### src/rtl/adder_pkg.sv
// adder_pkg: default sizing, flag-bit layout and the shared
// signed-overflow rule for the pipelined hybrid adder.
package adder_pkg;

    localparam int ADD_WIDTH = 16;
    localparam int ADD_BLOCK = 4;

    localparam int FLAG_W   = 3;
    localparam int FLG_COUT = 0;
    localparam int FLG_OVF  = 1;
    localparam int FLG_ZERO = 2;

    // Like-signed operands whose result sign differs have overflowed.
    function automatic logic ovf_calc(
        input logic sa,
        input logic sb,
        input logic ss
    );
        return (sa == sb) && (ss != sa);
    endfunction

endpackage

### src/rtl/cla_block.sv
// cla_block: BLOCK-bit carry-lookahead adder slice; every carry is
// formed directly from generate/propagate terms and the slice carry-in.
module cla_block #(
    parameter int BLOCK = 4
) (
    input  logic [BLOCK-1:0] a,
    input  logic [BLOCK-1:0] b,
    input  logic             cin,
    output logic [BLOCK-1:0] s,
    output logic             cout
);

    logic [BLOCK-1:0] g;
    logic [BLOCK-1:0] p;
    logic [BLOCK:0]   c;
    logic             pp;

    assign g = a & b;
    assign p = a ^ b;

    always_comb begin
        c    = '0;
        pp   = 1'b0;
        c[0] = cin;
        for (int i = 0; i < BLOCK; i++) begin
            c[i+1] = g[i];
            pp     = p[i];
            for (int j = i - 1; j >= 0; j--) begin
                c[i+1] = c[i+1] | (pp & g[j]);
                pp     = pp & p[j];
            end
            c[i+1] = c[i+1] | (pp & cin);
        end
    end

    assign s    = p ^ c[BLOCK-1:0];
    assign cout = c[BLOCK];

endmodule

### src/rtl/pipelined_hybrid_adder.sv
// pipelined_hybrid_adder: WIDTH/BLOCK-stage carry-pipelined adder with
// skewed operand/sum registers and a valid/ready stall-all handshake.
module pipelined_hybrid_adder
    import adder_pkg::*;
#(
    parameter int WIDTH = ADD_WIDTH,
    parameter int BLOCK = ADD_BLOCK
) (
    input  logic             clk,
    input  logic             rst_n,
    input  logic             in_valid,
    output logic             in_ready,
    input  logic [WIDTH-1:0] A,
    input  logic [WIDTH-1:0] B,
    input  logic             Cin,
    input  logic             sub,
    output logic             out_valid,
    input  logic             out_ready,
    output logic [WIDTH-1:0] Sum,
    output logic             Cout,
    output logic             Ovf,
    output logic             Zero
);

    localparam int  BLK_SAFE = (BLOCK < 1) ? 1 : BLOCK;
    localparam int  N        = WIDTH / BLK_SAFE;
    localparam bit  BAD_CFG  = (BLOCK < 1) || ((WIDTH % BLK_SAFE) != 0);

    if (BAD_CFG) begin : g_bad_cfg
        $error("pipelined_hybrid_adder: WIDTH must be a multiple of BLOCK >= 1");
    end

    // Rank k holds an operation whose slice k is next to be added.
    logic [N-1:0]            vld_q;
    logic [N-1:0][WIDTH-1:0] a_q;
    logic [N-1:0][WIDTH-1:0] b_q;
    logic [N-1:0][WIDTH-1:0] s_q;
    logic [N-1:0][WIDTH-1:0] s_d;
    logic [N-1:0]            c_q;
    logic [N-1:0]            sub_q;
    logic [N-1:0]            sa_q;
    logic [N-1:0]            sb_q;

    logic [N-1:0][BLOCK-1:0] blk_s;
    logic [N-1:0]            blk_c;

    logic                    ov_q;
    logic [WIDTH-1:0]        sum_q;
    logic [WIDTH-1:0]        sum_d;
    logic [FLAG_W-1:0]       flg_q;
    logic [FLAG_W-1:0]       flg_d;
    logic                    adv;

    assign adv = !ov_q || out_ready;

    for (genvar k = 0; k < N; k++) begin : g_stage
        cla_block #(
            .BLOCK(BLOCK)
        ) u_cla (
            .a   (a_q[k][k*BLOCK +: BLOCK]),
            .b   (b_q[k][k*BLOCK +: BLOCK] ^ {BLOCK{sub_q[k]}}),
            .cin (c_q[k]),
            .s   (blk_s[k]),
            .cout(blk_c[k])
        );
    end

    always_comb begin
        s_d = s_q;
        for (int k = 0; k < N; k++) begin
            s_d[k][k*BLOCK +: BLOCK] = blk_s[k];
        end
        sum_d           = s_d[N-1];
        flg_d           = '0;
        flg_d[FLG_COUT] = blk_c[N-1];
        flg_d[FLG_OVF]  = ovf_calc(sa_q[N-1],
                                   sb_q[N-1] ^ sub_q[N-1],
                                   sum_d[WIDTH-1]);
        flg_d[FLG_ZERO] = (sum_d == '0);
    end

    always_ff @(posedge clk or negedge rst_n) begin
        if (!rst_n) begin
            vld_q <= '0;
            a_q   <= '0;
            b_q   <= '0;
            s_q   <= '0;
            c_q   <= '0;
            sub_q <= '0;
            sa_q  <= '0;
            sb_q  <= '0;
            ov_q  <= 1'b0;
            sum_q <= '0;
            flg_q <= '0;
        end else if (adv) begin
            vld_q[0] <= in_valid;
            a_q[0]   <= A;
            b_q[0]   <= B;
            s_q[0]   <= '0;
            c_q[0]   <= sub | Cin;
            sub_q[0] <= sub;
            sa_q[0]  <= A[WIDTH-1];
            sb_q[0]  <= B[WIDTH-1];
            for (int k = 1; k < N; k++) begin
                vld_q[k] <= vld_q[k-1];
                a_q[k]   <= a_q[k-1];
                b_q[k]   <= b_q[k-1];
                s_q[k]   <= s_d[k-1];
                c_q[k]   <= blk_c[k-1];
                sub_q[k] <= sub_q[k-1];
                sa_q[k]  <= sa_q[k-1];
                sb_q[k]  <= sb_q[k-1];
            end
            ov_q  <= vld_q[N-1];
            sum_q <= sum_d;
            flg_q <= flg_d;
        end
    end

    assign in_ready  = adv;
    assign out_valid = ov_q;
    assign Sum       = sum_q;
    assign Cout      = flg_q[FLG_COUT];
    assign Ovf       = flg_q[FLG_OVF];
    assign Zero      = flg_q[FLG_ZERO];

endmodule
### config.mk
export PLATFORM = ihp-sg13g2
export DESIGN_NAME = pipelined_hybrid_adder
export DESIGN_NICKNAME = d
export VERILOG_FILES = /design/src/rtl/adder_pkg.sv /design/src/rtl/cla_block.sv /design/src/rtl/pipelined_hybrid_adder.sv
export SDC_FILE = /design/constraint.sdc
export NUM_CORES = 1
export LEC_CHECK = 0
export BUFFER_PORTS_ARGS = -buffer_cell sg13g2_buf_2
export CORE_MARGIN = 18
export CORE_UTILIZATION = 64
export CTS_BUF_LIST = sg13g2_buf_8
export DETAILED_ROUTE_END_ITERATION = 10
export PLACE_DENSITY = 0.89
export SLEW_MARGIN = 20
export SYNTH_ARGS = -nofsm -noshare
export SYNTH_HDL_FRONTEND = slang
export SYNTH_HIERARCHICAL = 1
export SYNTH_SLANG_ARGS = --single-unit
### constraint.sdc
create_clock -name clk -period 2.4 [get_ports clk]
set_input_delay 0.24 -clock clk [delete_from_list [all_inputs] [get_ports clk]]
set_output_delay 0.24 -clock clk [all_outputs]
set_load 0.01 [all_outputs]
==> flow_metrics.tcl, run 1 <==
set metrics [dict create \
    first_global_vias 3642 \
    dieArea_um2 27800 \
    drv_fanout 1 \
    status "finished with violations" \
    yosys_warnings 7 \
    p_leak_nw 377 \
    synth_top_area_cell "dfrbpq_1" \
    worstHoldEndpoint "b_q[8]$_DFFE_PN0P_" \
    dr_total_vias 3334 \
    hold_depth 2 \
    end_kind "register" \
    dp_hpwl_mm 10.8 \
    final_cells 547 \
    cts_sinks 136 \
    fin_skew_ns 0.00671 \
    yosys-top-cells-count "dfrbpq_1, mux2_1, xnor2_1" \
    grt_pass1_wl_mm 24.5 \
    synthFlopType "dfrbpq_1" \
    yosys.area_share.simple_pct 2.92 \
    die_height_um 167 \
    power.total_mw 9.68 \
    fp.dieW_um 167 \
    syn_area_um2 10900 \
    htree_levels 5 \
    cts.path.max_buffers 3 \
    synthTopCellsByArea "dfrbpq_1, mux2_1, xnor2_1" \
    antenna_found_initial 0 \
    cts_resized 0 \
    avgViaCountPerCell 6.10 \
    drtIter0Drc 155 \
    crit_type "reg2reg" \
    path_clk_slew_ns 0.02 \
    routedWlPerCell_um 27.6 \
    cp.required_ns 2.56 \
    pre_cts_ws_ns 0.807 \
    tap_cells 0 \
    synth_compound_area_share_pct 2.92 \
    firstDrtPassIters 4 \
    rows 34 \
    ys_ff_latch 136 \
    worst_slew_pin_slew_ns 0.233 \
    avgSynthCellArea_um2 26.8 \
    fin_util_pct 74.5 \
    hp-class "in2reg" \
    peakVddDrop_uv 7420 \
    synth_top_area_share_pct 61.0 \
    timing.rr.start "sub_q[3]$_DFFE_PN0P_" \
    num-nets-final 579 \
    synthMuxAreaShare_pct 22.1 \
    wl_metal2_mm 8.43 \
    syn_nets 446 \
    initial_utilization_pct 65.4 \
    drc 0 \
    synthDistinctLibCells 21 \
    cp.arrival_ns 1.80 \
    ant_nets 0 \
    slew_viol_final 0 \
    metal4_length_um 218 \
    areaGrowthSynthToFinish_pct 14.0 \
    cp-start-kind "register" \
    grt_max_degree 17 \
    fin_crit_ns 1.63 \
    core_um2 16700 \
    clock.fmax_mhz 613 \
    drive_gt1_share_pct 20.8 \
    postCtsHoldBufs 0 \
    grtUsageTotal_pct 7.69 \
    rr_worst_depth 9 \
    post-place-cells 490 \
    r2r-end "flg_q[2]$_DFFE_PN0P_" \
    violations "max-fanout violations" \
    syn_inst 408 \
    rsz0062_at_grt "no" \
    power_density_nw_per_um2 777 \
    cp_max_fo 5 \
    setup_tns_ns 0 \
    synth_most_common_cell "dfrbpq_1" \
    grt_overflow 0 \
    dr_wl_metal3_mm 6.44 \
    portBuffers 58 \
    slew_headroom_pct 90.7 \
    placed_area_um2 11300 \
    synth_comb_area_leader "multiplexers" \
    diodes 0 \
    synth_xor_area_share_pct 6.38 \
    cts_tree "done" \
    routed_wl_mm 15.1 \
    hold_viol 0 \
    finalInstanceArea_um2 12500 \
    min-delay-start "B[8]" \
    worst_slack_ns 0.768 \
    gp_congestion 0.502 \
    clock_latency_ns 0.30 \
    drv_cap 0 \
    holdWs_ns 0.133 \
    reg2reg_slack_ns 0.77 \
    cts_setup_buffers 0 \
    timing.final.crit_share_pct 68.0 \
    yosysSeqAreaShare_pct 61.0 \
    final-setup-viol-count 0 \
    clock-root-buffer "buf_8" \
    cts-buffers-inserted 49 \
    num_io_pins 59 \
]
## critical path, cell delays in order (launching register included)
cell and delay [ns]:
dfrbpq_1 0.25, xor2_1 0.17, o21ai_1 0.17, a21oi_2 0.13, o21ai_1 0.12, nand2_1 0.08
xnor2_1 0.15, nor4_1 0.18, nand4_1 0.14, o21ai_1 0.10
## cells by family (layout without fill, tap and decap cells)
| group | count (synthesis) | after routing |
|---|---|---|
| buffers and inverters | 20 | 159 |
| AOI/OAI and AO/OA | 32 | 32 |
| xor gates and xnor gates | 48 | 48 |
| and+or+nand+nor | 39 | 39 |
| muxes | 133 | 133 |
| DFF | 136 | 136 |
## routing by layer
layer   track usage, %  part of all wire (%)
Metal2            20.1                    56
Metal3            11.6                    43
Metal4          0.0653                   1.4
Metal5               0                     0
## worst max-delay path by stage
| stage | from | to | slack (ns) | cells after the start |
|---|---|---|---|---|
| global placement | sub_q[3]$_DFFE_PN0P_ | flg_q[2]$_DFFE_PN0P_ | 0.87 | 9 |
| detailed placement | sub_q[3]$_DFFE_PN0P_ | flg_q[2]$_DFFE_PN0P_ | 0.81 | 9 |
| CTS | out_valid$_DFFE_PN0P_ | in_ready | 0.78 | 6 |
| finish | sub_q[3]$_DFFE_PN0P_ | flg_q[2]$_DFFE_PN0P_ | 0.77 | 9 |
| floorplan | sub_q[3]$_DFFE_PN0P_ | flg_q[2]$_DFFE_PN0P_ | 0.97 | 9 |
| global route | sub_q[3]$_DFFE_PN0P_ | flg_q[2]$_DFFE_PN0P_ | 0.62 | 9 |
## cell usage in the layout (no fill, tap or decap), drive strengths merged, types with 3 or more instances in the layout
cell type | Yosys | final
buf | 18 | 149
dfrbpq | 136 | 136
mux2 | 133 | 133
xnor2 | 32 | 32
nand2 | 22 | 22
o21ai | 20 | 20
xor2 | 16 | 16
inv | 2 | 10
a21oi | 8 | 8
nor4 | 4 | 4
a22oi | 4 | 4
nor2 | 4 | 4
or2 | 4 | 4
nand2b | 3 | 3
## area by class of cell
class | instances | area (um^2)
Fill cell | 625 | 4260
Inverter | 2 | 16.3
Sequential cell | 136 | 6660
Multi-Input combinational cell | 252 | 3750
Timing Repair Buffer | 100 | 833
Clock inverter | 8 | 43.5
Clock buffer | 49 | 1160
## state kept, by name, summed over array words and instances (netlist names)
register,count
sub_q,4
Sum,16
vld_q,4
flg_q,3
sb_q,3
b_q,37
a_q,37
s_d,24
c_q,4
sa_q,3
out_valid,1
## report_power, final
group / total, mW / internal [mW] / switching, mW
Sequential: 4.92 / 4.45 / 0.472
Clock: 2.23 / 1.50 / 0.727
Combinational: 2.54 / 1.47 / 1.06
Power figures use the tool's default switching activity.
==> run 2, diff against run 1 <==
CORE_UTILIZATION = 60   (was 64)
PLACE_DENSITY = 0.84   (was 0.89)
clock period = 1.6 ns   (was 2.4 ns; I/O delays follow)
==> run 2 against run 1 <==
  * The flow still finishes with violations (max-fanout violations)
  * Clock skew is 0.0014 ns lower
  * Cell count rose by 5.3%
  * Critical path depth grew 2
  * First-iteration DRC count fell by 0.65%
  * Die area grew 5.2%
  * Global-route usage fell by 0.26 points
  * Worst setup slack got worse by 0.71 ns
  * Clock power rose by 49%
  * Fmax is 5.7% higher
  * Routed wire length is 2.0% higher
  * Sequential share of layout area shrank 0.97 points
  * Critical endpoint unchanged
==> flow_metrics.tcl, run 2 (synthesized netlist as in run 1, its figures left out) <==
set metrics [dict create \
    post-place-cells 508 \
    diodes 0 \
    cp-start-kind "register" \
    htree_levels 5 \
    drv_fanout 1 \
    cts.path.max_buffers 3 \
    portBuffers 58 \
    worst_slew_pin_slew_ns 0.233 \
    final-setup-viol-count 0 \
    slew_headroom_pct 90.7 \
    drv_cap 0 \
    layout_commonest_cell "dfrbpq_1" \
    metal4_length_um 315 \
    finalInstanceArea_um2 12700 \
    violations "max-fanout violations" \
    wl_metal2_mm 8.48 \
    antenna_found_initial 0 \
    dp_hpwl_mm 11.1 \
    tap_cells 0 \
    grtUsageTotal_pct 7.42 \
    cp_slowest_cell "dfrbpq_2" \
    fin_util_pct 71.4 \
    cpMostUsedCell "buf_1" \
    dr_total_vias 3469 \
    mostFrequentLayoutCells "dfrbpq_1, mux2_1, buf_1" \
    power_density_nw_per_um2 1160 \
    p_leak_nw 429 \
    peakVddDrop_uv 12500 \
    cts_tree "done" \
    end_kind "register" \
    fin_crit_ns 1.54 \
    timing.final.crit_share_pct 96.4 \
    first_global_vias 3737 \
    rows 35 \
    drive_gt1_share_pct 20.7 \
    die_height_um 171 \
    timing.rr.start "sub_q[3]$_DFFE_PN0P_" \
    worstHoldEndpoint "b_q[5]$_DFFE_PN0P_" \
    placed_area_um2 11400 \
    dieArea_um2 29200 \
    ant_nets 0 \
    grt_overflow 0 \
    routedWlPerCell_um 26.7 \
    slew_viol_final 0 \
    cp.required_ns 1.76 \
    gp_congestion 0.492 \
    firstDrtPassIters 4 \
    num_io_pins 59 \
    cp_max_fo 5 \
    path_cells "xor2_1, buf_1, buf_1, buf_1, buf_1, buf_1, xnor2_1, xnor2_1, nor4_2, nand4_1, o21ai_1" \
    num-nets-final 608 \
    grt_max_degree 17 \
    core_um2 17800 \
    avgViaCountPerCell 6.02 \
    hold_viol 0 \
    clock.fmax_mhz 648 \
    drtIter0Drc 154 \
    r2r-end "flg_q[2]$_DFFE_PN0P_" \
    hold_depth 2 \
    areaGrowthSynthToFinish_pct 16.2 \
    startpoint "sub_q[3]$_DFFE_PN0P_" \
    path_clk_slew_ns 0.03 \
    cp.arrival_ns 1.70 \
    routed_wl_mm 15.4 \
    reg2reg_slack_ns 0.06 \
    cts-buffers-inserted 49 \
    postCtsHoldBufs 0 \
    crit_family "XOR/XNOR gates" \
    grt_pass1_wl_mm 24.6 \
    clock-root-buffer "buf_8" \
    critPathMaxStageDelay_ns 0.21 \
    initial_utilization_pct 61.5 \
    rr_worst_depth 11 \
    min-delay-start "B[5]" \
    fp.dieW_um 171 \
    worst_slack_ns 0.0570 \
    dr_wl_metal3_mm 6.59 \
    pre_cts_ws_ns 0.0402 \
    final_cells 576 \
    hp-class "in2reg" \
    crit_type "reg2reg" \
    cts_sinks 136 \
    drc 0 \
    status "finished with violations" \
    fin_skew_ns 0.00526 \
    clock_latency_ns 0.30 \
    worst-path-buf-inv 5 \
]
-- run 2: changes by cell type in the layout (fill, tap and decap cells not counted), sizes merged --
cell  delta
buf     +29
-- run 2: power breakdown --
part,internal [mW],switching (mW)
Clock,2.25,1.08
Sequential,6.67,0.701
Combinational,2.35,1.64
Total,11.3,3.43
-- run 2: worst register-to-register path: stages (launching register included) --
cell and delay (ns):
dfrbpq_2 0.21, xor2_1 0.20, buf_1 0.12, buf_1 0.07, buf_1 0.06, buf_1 0.07, buf_1 0.08, xnor2_1 0.11
xnor2_1 0.13, nor4_2 0.10, nand4_1 0.13, o21ai_1 0.12
-- run 2: how the worst max path moves through the flow --
stage	cells after the start	end	slack [ns]
final	11	flg_q[2]$_DFFE_PN0P_	0.06
after global routing	11	flg_q[2]$_DFFE_PN0P_	-0.05
after global placement	9	flg_q[2]$_DFFE_PN0P_	0.12
after CTS	9	flg_q[2]$_DFFE_PN0P_	0.001
after detailed placement	9	flg_q[2]$_DFFE_PN0P_	0.04
after floorplan	9	flg_q[2]$_DFFE_PN0P_	0.17
-- run 2: repair_timing --
item | 4_1_cts | 5_1_grt
gates resized for setup | 0 | 2
setup buffers | 0 | 11
endpoints found under the setup margin | 0 | 2
endpoints found under the hold margin | 0 | 0
-- run 2: per-layer routing --
layer,GRT usage [%],part of all wire [%]
Metal4,0.0470,2.0
Metal2,18.8,55
Metal3,11.6,43
Metal5,0,0
-- run 2: layout make-up --
| class | instances | area (um^2) |
|---|---|---|
| Multi-Input combinational cell | 252 | 3760 |
| Clock inverter | 8 | 43.5 |
| Inverter | 2 | 16.3 |
| Timing Repair Buffer | 129 | 1050 |
| Sequential cell | 136 | 6660 |
| Clock buffer | 49 | 1160 |
| Fill cell | 717 | 5090 |
-- run 2: through the flow --
step           TNS [ns]  hold WS (ns)  power [mW]
2_1_floorplan         0         0.257        10.5
3_3_place_gp          0         0.276        11.0
3_5_place_dp          0         0.282        11.2
4_1_cts               0        0.0344        14.6
5_1_grt         -0.0545        0.0239        15.4
6_report              0        0.0504        14.7
==> run 3, diff against run 2 <==
PLACE_DENSITY = 0.83   (was 0.84)
SYNTH_HIERARCHICAL = default   (was 1)
==> run 3 against run 2 <==
  * The run still ends with max-fanout violations unresolved
  * Largest cell class unchanged
  * Largest power group unchanged
  * Area after synthesis grew 4.9%
  * Sequential power is essentially flat
  * Worst hold slack worse by 0.016 ns
  * Clock skew increased by 0.0013 ns
  * Critical path depth down 5
  * Synthesized cell count increased by 28%
==> flow_metrics.tcl, run 3 <==
set metrics [dict create \
    clock_latency_ns 0.30 \
    routed_wl_mm 17.7 \
    worst_slew_pin_slew_ns 0.361 \
    cp.required_ns 1.78 \
    hp-class "in2reg" \
    avgSynthCellArea_um2 21.9 \
    drv_cap 0 \
    n_fill_cell 757 \
    diodes 0 \
    final_cells 661 \
    drive_gt1_share_pct 19.1 \
    clock-root-buffer "buf_8" \
    synthDistinctLibCells 30 \
    num_io_pins 59 \
    dieArea_um2 30400 \
    num-nets-final 693 \
    initial_utilization_pct 61.2 \
    hold_depth 3 \
    cts_tree "done" \
    fp.dieW_um 174 \
    setup_tns_ns 0 \
    power_density_nw_per_um2 1100 \
    cp-start-kind "register" \
    hold_viol 0 \
    gp_congestion 0.487 \
    layout_commonest_cell "dfrbpq_1" \
    cts.path.max_buffers 3 \
    cts_resized 0 \
    routedWlPerCell_um 26.8 \
    p_leak_nw 460 \
    wl_metal2_mm 9.90 \
    syn_nets 562 \
    clock.fmax_mhz 688 \
    drv_fanout 1 \
    portBuffers 58 \
    yosysSeqAreaShare_pct 58.1 \
    placed_area_um2 12000 \
    tap_cells 0 \
    timing.final.crit_share_pct 90.8 \
    rows 36 \
    cp_max_fo 7 \
    ant_nets 0 \
    metal4_length_um 433 \
    grt_pass1_wl_mm 29.3 \
    synth_most_common_cell "dfrbpq_1" \
    synthFlopType "dfrbpq_1" \
    postCtsHoldBufs 0 \
    slew_viol_final 0 \
    cp.arrival_ns 1.63 \
    grt_busiest_layer "Metal2" \
    drc 0 \
    drtIter0Drc 145 \
    fin_skew_ns 0.00659 \
    avgViaCountPerCell 6.34 \
    synth_top_area_cell "dfrbpq_1" \
    slew_headroom_pct 85.6 \
    cts_sinks 136 \
    yosys-top-cells-count "dfrbpq_1, mux2_1, o21ai_1" \
    yosys_warnings 1 \
    grtUsageTotal_pct 8.21 \
    syn_inst 524 \
    crit_type "reg2reg" \
    fin_crit_ns 1.45 \
    mostFrequentLayoutCells "dfrbpq_1, mux2_1, buf_2" \
    syn_area_um2 11500 \
    end_kind "register" \
    core_um2 18700 \
    areaGrowthSynthToFinish_pct 15.4 \
    post-place-cells 604 \
    cts_setup_buffers 0 \
    violations "max-fanout violations" \
    peakVddDrop_uv 11200 \
    status "finished with violations" \
    grt_max_degree 17 \
    rsz0062_at_grt "no" \
    htree_levels 5 \
    synthTopCellsByArea "dfrbpq_1, mux2_1, xnor2_1" \
    firstDrtPassIters 4 \
    synth_top_area_share_pct 58.1 \
    dp_hpwl_mm 12.9 \
    final-setup-viol-count 0 \
    die_height_um 174 \
    ys_ff_latch 136 \
    grt_overflow 0 \
    grtUsagemetal3_pct 12.3 \
    dr_total_vias 4189 \
    antenna_found_initial 0 \
    first_global_vias 4506 \
    cts-buffers-inserted 49 \
    dr_wl_metal3_mm 7.38 \
    finalInstanceArea_um2 13200 \
    gr-usage-metal2_pct 21.4 \
    path_clk_slew_ns 0.02 \
    rr_worst_depth 6 \
    reg2reg_slack_ns 0.15 \
    grt.metal4_usage_pct 0.164 \
]
run 3: routing by layer:
| metal | share of wire (%) | vias to the layer above |
|---|---|---|
| Metal1 | - | 2207 |
| Metal2 | 56 | 1914 |
| Metal3 | 42 | 68 |
| Metal4 | 2.4 | 0 |
| Metal5 | 0 | - |
run 3: kinds of logic after synthesis:
group                     share of synthesized area, %
AOI/OAI and AO/OA                                 6.88
xor gates and xnor gates                          5.82
buffers and inverters                             4.51
DFF                                               58.1
muxes                                             16.7
and+or+nand+nor                                   8.01
run 3: layout make-up:
cell class	count	area [um^2]	share of cell area, %
sequential	136	6660	50.3
clock inverter	8	43.5	0.329
timing repair buffer	120	1010	7.66
inverter	13	74.4	0.562
clock buffer	49	1160	8.73
multi-input combinational	335	4290	32.4
run 3: path summary, 6_finish.rpt:
path                                      start                    to
max                        sub_q[3]$_DFFE_PN0P_  flg_q[2]$_DFFE_PN0P_
min                                        A[2]    a_q[2]$_DFFE_PN0P_
min reg2reg                 a_q[25]$_DFFE_PN0P_   a_q[41]$_DFFE_PN0P_
max in group asynchronous                 rst_n   Sum[13]$_DFFE_PN0P_
max reg2reg                sub_q[3]$_DFFE_PN0P_  flg_q[2]$_DFFE_PN0P_
min in group asynchronous                 rst_n   s_d[33]$_DFFE_PN0P_
run 3: critical path: stages (launching register included):
cell and delay [ns]:
dfrbpq_1 0.26, and2_1 0.13, a22oi_1 0.07, o21ai_1 0.31, mux2_2 0.28, a221oi_1 0.19
nand3b_1 0.11
run 3: through the flow:
| stage | total power [mW] | setup WS [ns] | hold slack (ns) | utilization [%] |
|---|---|---|---|---|
| after floorplan | 10.3 | 0.446 | 0.256 | - |
| after global placement | 10.9 | 0.266 | 0.277 | 64.2 |
| after detailed placement | 11.2 | 0.178 | 0.282 | 64.2 |
| after CTS | 14.6 | 0.146 | 0.0169 | 70.6 |
| after global routing | 15.3 | 0.0652 | 0.00584 | 70.6 |
| final | 14.5 | 0.147 | 0.0348 | 70.6 |
run 3: power breakdown:
part           internal (mW)  switching [mW]
Clock                   2.25            1.09
Sequential              6.61           0.765
Combinational           2.03            1.77
Total                   10.9            3.63
